$ cat src/rtl/uart_fifo_tx_if.sv
// Bus between the UART transmitter and its byte FIFO, plus the serial line and status.
//   fifo_dout   : byte at FIFO read head          (FIFO -> TX)
//   fifo_empty  : FIFO holds no data               (FIFO -> TX)
//   fifo_rd_en  : one-cycle pop request            (TX -> FIFO)
//   serial_out  : UART TX line, idle high          (TX -> line)
//   busy        : transmitter not idle             (TX -> system)
// Modports: master = transmitter side, slave = FIFO/system side.
interface uart_fifo_tx_if;
  logic [7:0] fifo_dout;
  logic       fifo_empty;
  logic       fifo_rd_en;
  logic       serial_out;
  logic       busy;

  modport master (
    input  fifo_dout,
    input  fifo_empty,
    output fifo_rd_en,
    output serial_out,
    output busy
  );

  modport slave (
    output fifo_dout,
    output fifo_empty,
    input  fifo_rd_en,
    input  serial_out,
    input  busy
  );
endinterface

$ cat src/rtl/uart_fifo_tx.sv
// UART transmitter that drains a byte FIFO: 8N1 frames, LSB first, idle-high line.
// Ports:
//   clk   : sole clock, rising edge
//   rst   : synchronous active-high reset
//   tx_if : uart_fifo_tx_if.master (fifo_dout/fifo_empty in, fifo_rd_en/serial_out/busy out)
// Parameters: CLOCK_FREQ (Hz), BAUD_RATE (bit/s); one symbol = CLOCK_FREQ/BAUD_RATE cycles.
// Optional feature: define UART_FIFO_TX_PARITY_EN to insert an even-parity bit after the data.
// fifo_rd_en is a combinational decode (IDLE and FIFO non-empty); all other outputs are registered.
module uart_fifo_tx #(
  parameter int unsigned CLOCK_FREQ = 125_000_000,
  parameter int unsigned BAUD_RATE  = 115_200
) (
  input  logic             clk,
  input  logic             rst,
  uart_fifo_tx_if.master   tx_if
);

  localparam int unsigned SYMBOL_EDGE_TIME = CLOCK_FREQ / BAUD_RATE;
  localparam int unsigned CNT_W = (SYMBOL_EDGE_TIME > 1) ? $clog2(SYMBOL_EDGE_TIME) : 1;
  localparam logic [CNT_W-1:0] BAUD_LAST = CNT_W'(SYMBOL_EDGE_TIME - 1);

  typedef enum logic [2:0] {
    IDLE   = 3'd0,
    POP    = 3'd1,
    LOAD   = 3'd2,
    START  = 3'd3,
    DATA   = 3'd4,
`ifdef UART_FIFO_TX_PARITY_EN
    PARITY = 3'd5,
`endif
    STOP   = 3'd6
  } state_e;

  state_e           state_q;
  logic [CNT_W-1:0] baud_q;
  logic [2:0]       bit_q;
  logic [7:0]       shift_q;
  logic             serial_out_q;
  logic             busy_q;
`ifdef UART_FIFO_TX_PARITY_EN
  logic             parity_q;
`endif

  logic baud_last;
  assign baud_last = (baud_q == BAUD_LAST);

  // Pop request: only in IDLE with data available, and never while in reset.
  assign tx_if.fifo_rd_en = (state_q == IDLE) && !tx_if.fifo_empty && !rst;
  assign tx_if.serial_out = serial_out_q;
  assign tx_if.busy       = busy_q;

  // Frame sequencer; serial_out_q is loaded with the level of the state being entered.
  always_ff @(posedge clk) begin
    if (rst) begin
      state_q      <= IDLE;
      baud_q       <= '0;
      bit_q        <= '0;
      shift_q      <= '0;
      serial_out_q <= 1'b1;
      busy_q       <= 1'b0;
`ifdef UART_FIFO_TX_PARITY_EN
      parity_q     <= 1'b0;
`endif
    end else begin
      case (state_q)
        IDLE: begin
          if (!tx_if.fifo_empty) begin
            state_q <= POP;
            busy_q  <= 1'b1;
          end
        end
        POP: state_q <= LOAD;
        LOAD: begin
          shift_q      <= tx_if.fifo_dout;
          baud_q       <= '0;
          bit_q        <= '0;
          serial_out_q <= 1'b0;
          state_q      <= START;
`ifdef UART_FIFO_TX_PARITY_EN
          parity_q     <= ^tx_if.fifo_dout;
`endif
        end
        START: begin
          if (baud_last) begin
            baud_q       <= '0;
            serial_out_q <= shift_q[0];
            state_q      <= DATA;
          end else begin
            baud_q <= baud_q + CNT_W'(1);
          end
        end
        DATA: begin
          if (baud_last) begin
            baud_q <= '0;
            if (bit_q == 3'd7) begin
`ifdef UART_FIFO_TX_PARITY_EN
              serial_out_q <= parity_q;
              state_q      <= PARITY;
`else
              serial_out_q <= 1'b1;
              state_q      <= STOP;
`endif
            end else begin
              // Next data bit is shift_q[1] before the shift lands.
              bit_q        <= bit_q + 3'd1;
              shift_q      <= {1'b0, shift_q[7:1]};
              serial_out_q <= shift_q[1];
            end
          end else begin
            baud_q <= baud_q + CNT_W'(1);
          end
        end
`ifdef UART_FIFO_TX_PARITY_EN
        PARITY: begin
          if (baud_last) begin
            baud_q       <= '0;
            serial_out_q <= 1'b1;
            state_q      <= STOP;
          end else begin
            baud_q <= baud_q + CNT_W'(1);
          end
        end
`endif
        STOP: begin
          if (baud_last) begin
            baud_q  <= '0;
            busy_q  <= 1'b0;
            state_q <= IDLE;
          end else begin
            baud_q <= baud_q + CNT_W'(1);
          end
        end
        default: begin
          state_q      <= IDLE;
          serial_out_q <= 1'b1;
          busy_q       <= 1'b0;
        end
      endcase
    end
  end

endmodule

$ cat src/flat_wrapper.sv
// flat-port wrapper written by rule: the top's interface ports become plain ports
module uart_fifo_tx_flat 
#(
  parameter int unsigned CLOCK_FREQ = 125_000_000,
  parameter int unsigned BAUD_RATE  = 115_200
)
  (clk, rst, tx_if_fifo_dout, tx_if_fifo_empty, tx_if_fifo_rd_en, tx_if_serial_out, tx_if_busy);
  uart_fifo_tx_if tx_if_i ();
  input  logic clk;
  input  logic rst;
  input wire logic [$bits(tx_if_i.fifo_dout)-1:0] tx_if_fifo_dout;
  input wire logic [$bits(tx_if_i.fifo_empty)-1:0] tx_if_fifo_empty;
  output wire logic [$bits(tx_if_i.fifo_rd_en)-1:0] tx_if_fifo_rd_en;
  output wire logic [$bits(tx_if_i.serial_out)-1:0] tx_if_serial_out;
  output wire logic [$bits(tx_if_i.busy)-1:0] tx_if_busy;
  assign tx_if_i.fifo_dout = tx_if_fifo_dout;
  assign tx_if_i.fifo_empty = tx_if_fifo_empty;
  assign tx_if_fifo_rd_en = tx_if_i.fifo_rd_en;
  assign tx_if_serial_out = tx_if_i.serial_out;
  assign tx_if_busy = tx_if_i.busy;
  uart_fifo_tx #(.CLOCK_FREQ(CLOCK_FREQ), .BAUD_RATE(BAUD_RATE)) u_core (.clk(clk), .rst(rst), .tx_if(tx_if_i));
endmodule
$ cat config.mk
export PLATFORM = asap7
export DESIGN_NAME = uart_fifo_tx_flat
export DESIGN_NICKNAME = d
export VERILOG_FILES = /design/src/rtl/uart_fifo_tx_if.sv /design/src/rtl/uart_fifo_tx.sv /design/src/flat_wrapper.sv
export SDC_FILE = /design/constraint.sdc
export NUM_CORES = 1
export LEC_CHECK = 0
export CORE_UTILIZATION = 42
export CORNER = WC
export CTS_BUF_LIST = BUFx4_ASAP7_75t_R BUFx8_ASAP7_75t_R
export DETAILED_ROUTE_END_ITERATION = 8
export DONT_BUFFER_PORTS = 1
export MAX_ROUTING_LAYER = M5
export REMOVE_ABC_BUFFERS = 1
export SETUP_SLACK_MARGIN = 15.0
export SYNTH_ARGS = -nofsm -noshare
export SYNTH_HDL_FRONTEND = slang
export SYNTH_SLANG_ARGS = --single-unit
$ cat constraint.sdc
# times in ps, capacitances in fF
create_clock -name clk -period 470 [get_ports clk]
set_input_delay 23.5 -clock clk [delete_from_list [all_inputs] [get_ports clk]]
set_output_delay 23.5 -clock clk [all_outputs]
set_load 5 [all_outputs]
==> impl_metrics.json, run 1 <==
{
  "slew_viol_final": 0,
  "path_max_fanout": 8,
  "final_cell_mix": "DFFHQNx1 (27), BUFx2 (22), OR3x1 (20)",
  "fin_crit_sh_pct": 92.6,
  "slowest_delay_ps": 101,
  "final_area_um2": 24.9,
  "worstMarginPinSlew_ps": 133,
  "ys_seq_area_share_pct": 35.5,
  "die_w_um": 9.27,
  "area_delta_synth_final_pct": 12.1,
  "critPathKind": "register to register",
  "r2r_end": "u_core.shift_q[0]",
  "status": "finished clean",
  "crit_chain": "AND3x1 > AND5x1 > AO21x1 > BUFx3 > AND4x1 > AOI211x1 > BUFx2",
  "setup_violations": 0,
  "hold_end": "u_core.tx_if.busy",
  "reg2regPathDepth": 7,
  "ys_ff_latch": 27,
  "place_area_um2": 23.4,
  "holdCritStartpoint": "tx_if_fifo_empty",
  "start_kind": "register",
  "ir_drop_mv": 1.08,
  "rows": 26,
  "critPathBufInv": 2,
  "synthCells": 177,
  "cts_buffers": 3,
  "syn_area_um2": 22.2,
  "synth.avg_cell_area_um2": 0.125,
  "core_um2": 50.8,
  "synth_cell_types": 27,
  "clock_latency_ps": 80,
  "cts_root_buf": "BUFx4",
  "drv_cap": 0,
  "antenna_left": 0,
  "yosysWarnings": 1,
  "antennaDiodeCount": 0,
  "rsz0062_at_grt": "false",
  "io_pins": 14,
  "grt_pass1_vias": 1541,
  "crit-reg2reg-launch": "u_core.baud_q[8]",
  "path_clk_slew_ps": 48,
  "start_util_pct": 43.7,
  "p_leak_uw": 0.283,
  "dp_cells": 227,
  "cts_buffer_depth": 2,
  "ff2ff_setup_slack_ps": 35,
  "cts_tree": "done",
  "die_area_um2": 86.0,
  "powerDensity_nw_per_um2": 4400,
  "die-height_um": 9.27,
  "arrival_ps": 518,
  "layout_commonest_cell": "DFFHQNx1",
  "clock-skew-final_ps": 6.96,
  "io_buffers": 0,
  "async_flop_share_pct": 0,
  "fillerInstances": 287,
  "grt_remaining_overflow": 0,
  "cp_slowest_cell": "DFFHQNx1",
  "drt-total-wl_um": 394,
  "vias": 1555,
  "hold_depth": 3,
  "cp.required_ps": 553,
  "drtPass1Iterations": 3,
  "grt_use_total_pct": 7.60,
  "clock_sinks": 27,
  "hold_violations": 0,
  "synth_flop_cell": "DFFHQNx1",
  "grt_pass1_wl_um": 672,
  "nNetsFinal": 205,
  "drt-initial-drc-count": 19,
  "wl_per_cell_um": 1.61,
  "setup_ws_ps": 34.8,
  "hold_path.class": "primary input to register",
  "dpl.hpwl_um": 301,
  "p_total_uw": 110,
  "place_congestion": 0.576,
  "viasPerCell": 6.35,
  "finalCriticalPeriod_ps": 435,
  "crit_path_end_kind": "register",
  "pre_cts_ws_ps": 54.3,
  "relSlewSlack_pct": 58.4,
  "route.detailed.drc": 0,
  "layoutNonFillerInstCount": 245,
  "cp_top_family": "simple AND/OR/NAND/NOR gates",
  "final_util_pct": 49.0,
  "grt_max_degree": 17,
  "htreeDepth": 1,
  "fmax_mhz": 2300,
  "drive_gt1_share_pct": 23.3
}
[layout make-up]
cell class | instances | area (µm²) | share of cell area (%)
clock buffers | 3 | 0.306 | 1.23
clock inverters | 1 | 0.0875 | 0.351
inverters | 13 | 0.569 | 2.28
multi-input cells | 125 | 12.8 | 51.3
flip-flops and latches | 27 | 7.87 | 31.6
well taps | 52 | 1.52 | 6.09
repair buffers | 24 | 1.78 | 7.15
[what timing repair did]
action	in CTS	in global routing
hold buffers	13	0
setup buffers	0	1
resized for setup	0	2
setup endpoints to repair	0	1
hold endpoints to repair	27	0
[layer usage]
layer / up-vias / wire, µm / GRT usage, %
M1: 655 / - / -
M2: 840 / 166 / 13.6
M3: 51 / 200 / 11.9
M4: 9 / 16 / 1.13
M5: 0 / 11 / 1.58
M6: 0 / 0 / -
M7: - / 0 / -
[flip-flops by register name, summed over array words and instances (netlist names)]
signal                   flops
u_core.baud_q               11
u_core.shift_q               8
u_core.bit_q                 3
u_core.state_q               3
u_core.tx_if.busy            1
u_core.tx_if.serial_out      1
[worst max path at each step]
| stage | start | endpoint | slack [ps] | cells past startpoint |
|---|---|---|---|---|
| CTS | u_core.state_q[2] | u_core.shift_q[0] | 19 | 7 |
| global placement | u_core.baud_q[8] | u_core.tx_if.serial_out | 59 | 6 |
| detailed placement | u_core.baud_q[2] | u_core.baud_q[7] | 54 | 5 |
| global route | u_core.baud_q[8] | u_core.shift_q[0] | 16 | 7 |
| floorplan | u_core.state_q[2] | u_core.shift_q[7] | -16 | 5 |
| finish | u_core.baud_q[8] | u_core.shift_q[0] | 35 | 7 |
[Yosys cell counts, types with 2 or more instances]
cell type / count / area share, %
OA21x2: 4 / 1.8
AND3x1: 12 / 4.7
OR3x1: 20 / 7.9
BUFx3: 4 / 1.6
AND5x1: 3 / 1.6
DFFHQNx1: 27 / 35
BUFx2: 7 / 2.3
OA211x2: 2 / 1.1
INVx1: 13 / 2.6
AO21x1: 6 / 2.4
AND4x1: 11 / 5.1
AND2x2: 6 / 2.4
NAND2x1: 18 / 7.1
OAI21x1: 5 / 2.6
AOI211x1: 7 / 5.5
NOR2x1: 12 / 4.7
OR2x2: 2 / 0.79
OR4x1: 6 / 2.8
AOI21x1: 4 / 2.1
[worst reg2reg max path: cells and delay by family, from the launching register on]
kind / cells / stage delay (ps)
DFF: 1 / 101
buffers and inverters: 2 / 95
AOI/OAI and AO/OA: 2 / 74
and+or+nand+nor: 3 / 170
[cells by family (layout without fill, tap and decap cells)]
| family | after synthesis | after routing | synth area share, % |
|---|---|---|---|
| AO/OA/AOI/OAI | 30 | 30 | 17.1 |
| XOR/XNOR | 3 | 3 | 2.23 |
| flip-flops | 27 | 27 | 35.5 |
| AND/OR/NAND/NOR | 92 | 92 | 38.1 |
| buffers and inverters | 25 | 41 | 7.09 |
[where the power goes]
group          total (µW)  internal (µW)  switching [µW]
Combinational        22.8           9.63            12.9
Clock                27.0           9.97            17.0
Sequential           59.9           57.8            2.02
Total                 110           77.4            31.9
[metrics by stage]
stage / hold WS [ps] / TNS [ps]
global placement: 19.0 / 0
global route: 1.21 / 0
finish: 1.66 / 0
detailed placement: 20.0 / 0
floorplan: 16.5 / -74.2
CTS: 1.17 / 0
No activity file was read; power rests on OpenSTA's default activity.
==> inputs of run 2 (changes only) <==
--- a/config.mk
+++ b/config.mk
@@ -7,7 +7,7 @@
 export LEC_CHECK = 0
 export CORE_UTILIZATION = 42
 export CORNER = WC
-export CTS_BUF_LIST = BUFx4_ASAP7_75t_R BUFx8_ASAP7_75t_R
+export CTS_BUF_LIST = BUFx16f_ASAP7_75t_R
 export DETAILED_ROUTE_END_ITERATION = 8
 export DONT_BUFFER_PORTS = 1
 export MAX_ROUTING_LAYER = M5
==> constraint.sdc (replaced) <==
# times in ps, capacitances in fF
create_clock -name clk -period 510 [get_ports clk]
set_input_delay 25.5 -clock clk [delete_from_list [all_inputs] [get_ports clk]]
set_output_delay 25.5 -clock clk [all_outputs]
set_load 5 [all_outputs]
==> run 2 against run 1 <==
Compared with the run above:
- first-iteration DRC count decreased by 32%
- die area unchanged
- clock skew decreased by 4.9 ps
- setup slack improved by 3.6 ps
- clock power increased by 83%
- clock-buffer cell count unchanged
- sequential share of layout area increased by 0.76 points
- critical path depth decreased by 2
- via count decreased by 2.6%
==> impl_metrics.json, run 2 (synthesis results as in run 1) <==
{
  "viasPerCell": 6.62,
  "drt-initial-drc-count": 13,
  "cp_slowest_cell": "DFFHQNx1",
  "clock-skew-final_ps": 2.04,
  "fin_crit_sh_pct": 92.5,
  "clock_sinks": 27,
  "grt_use_total_pct": 7.37,
  "place_congestion": 0.569,
  "combinationalPowerShare_pct": 14.1,
  "cp.required_ps": 537,
  "cts_buffers": 3,
  "crit_path_end_kind": "register",
  "vias": 1515,
  "status": "finished clean",
  "start_util_pct": 43.7,
  "ctsResizeCount": 0,
  "p_clk_share_pct": 39.8,
  "cts_tree": "done",
  "die-height_um": 9.27,
  "worstMarginPinSlew_ps": 146,
  "wl_per_cell_um": 1.69,
  "holdCritStartpoint": "tx_if_fifo_dout[7]",
  "cts_root_buf": "BUFx16f",
  "io_buffers": 0,
  "slew_viol_final": 0,
  "p_total_uw": 124,
  "grt_pass1_vias": 1407,
  "p_leak_uw": 0.277,
  "drtPass1Iterations": 3,
  "hold_path.class": "primary input to register",
  "crit-reg2reg-launch": "u_core.state_q[0]",
  "fillerInstances": 265,
  "reg2regPathDepth": 5,
  "setup_violations": 0,
  "die_w_um": 9.27,
  "area_delta_synth_final_pct": 9.46,
  "seqPwrFrac_pct": 46.1,
  "layoutNonFillerInstCount": 229,
  "final_cell_mix": "DFFHQNx1 (27), OR3x1 (20), NAND2x1 (18)",
  "ir_drop_mv": 2.54,
  "grt_use_m4_pct": 1.70,
  "grt_remaining_overflow": 0,
  "relSlewSlack_pct": 54.4,
  "rows": 26,
  "io_pins": 14,
  "layout_commonest_cell": "DFFHQNx1",
  "core_um2": 50.8,
  "drive_gt1_share_pct": 15.8,
  "fmax_mhz": 2120,
  "drt-total-wl_um": 388,
  "clock_latency_ps": 51,
  "rsz0062_at_grt": "false",
  "antennaDiodeCount": 0,
  "ff2ff_setup_slack_ps": 38,
  "route.detailed.drc": 0,
  "powerDensity_nw_per_um2": 5100,
  "drv_cap": 0,
  "slowest_delay_ps": 125,
  "crit_chain": "AND2x2 > AND5x1 > AO21x1 > NAND2x1 > AOI211x1",
  "swShare_pct": 24.3,
  "htreeDepth": 1,
  "busiest_layer": "M2",
  "finalCriticalPeriod_ps": 472,
  "gr-usage-m3_pct": 10.9,
  "hold_depth": 2,
  "die_area_um2": 86.0,
  "multi_input_area_um2": 12.8,
  "grt_pass1_wl_um": 639,
  "post-cts-setup-buffers": 0,
  "internal_power_uw": 93.6,
  "path_clk_slew_ps": 17,
  "power_switching_uw": 30.2,
  "grt_max_degree": 16,
  "start_kind": "register",
  "largest_register_ffs": 11,
  "nNetsFinal": 189,
  "r2r_end": "u_core.shift_q[1]",
  "arrival_ps": 499,
  "hold_end": "u_core.shift_q[7]",
  "regMostFlops": "u_core.baud_q",
  "dpl.hpwl_um": 286,
  "dp_cells": 223,
  "cts_buffer_depth": 2,
  "antenna_left": 0,
  "hold_violations": 0,
  "critPathKind": "register to register",
  "tns_ps": 0,
  "path_max_fanout": 12,
  "m2_usage_pct": 13.0,
  "top_regs": "u_core.baud_q (11), u_core.shift_q (8)",
  "regArea_um2": 7.87
}
[run 2: critical path: cells and delay by family (launching register included)]
family / cells / cell delay [ps]
simple gates: 3 / 200
flops: 1 / 125
compound gates: 2 / 120
[run 2: routing by layer]
metal | up-vias | part of all wire (%) | wire length (µm)
M2 | 819 | 42 | 162
M5 | 0 | 3.6 | 14
M4 | 12 | 5.7 | 22
M3 | 61 | 48 | 188
M1 | 623 | - | -
M7 | - | 0 | 0
M6 | 0 | 0 | 0
[run 2: worst max path at each step]
stage / depth (start not counted) / end / slack [ps] / from
2_1_floorplan: 5 / u_core.shift_q[7] / 24 / u_core.state_q[2]
3_3_place_gp: 5 / u_core.shift_q[7] / 47 / u_core.state_q[0]
3_5_place_dp: 5 / u_core.shift_q[7] / 39 / u_core.state_q[0]
4_1_cts: 5 / u_core.shift_q[1] / 39 / u_core.state_q[0]
5_1_grt: 5 / u_core.shift_q[4] / 20 / u_core.state_q[0]
6_report: 5 / u_core.shift_q[1] / 38 / u_core.state_q[0]
[run 2: what timing repair did]
action,CTS,global route
hold endpoints to repair,17,0
hold buffers,2,0
endpoints found under the setup margin,0,0
[run 2: stage by stage]
stage	util (%)	setup WS [ps]	hold WS [ps]	area, µm²
after floorplan	-	24.4	18.5	21.2
after global placement	45.6	47.1	21.1	23.2
after detailed placement	45.6	39.1	21.8	23.2
after CTS	47.8	39.0	0.976	24.3
after global routing	47.8	20.4	1.82	24.3
final	47.8	38.3	1.88	24.3
[run 2: power by group through the flow]
| stage | sequential [µW] | combinational, µW | clock (µW) |
|---|---|---|---|
| floorplan | 58.0 | 14.7 | 0 |
| global placement | 58.3 | 16.5 | 0 |
| detailed placement | 58.5 | 16.6 | 0 |
| CTS | 57.1 | 17.5 | 49.7 |
| global route | 57.3 | 18.3 | 51.3 |
| finish | 57.2 | 17.5 | 49.4 |
[run 2: area by class of cell]
| type | count | share of cell area (%) |
|---|---|---|
| repair buffers | 8 | 2.40 |
| clock buffers | 3 | 3.96 |
| flip-flops and latches | 27 | 32.4 |
| clock inverters | 1 | 0.180 |
| multi-input cells | 125 | 52.5 |
| inverters | 13 | 2.34 |
| well taps | 52 | 6.24 |
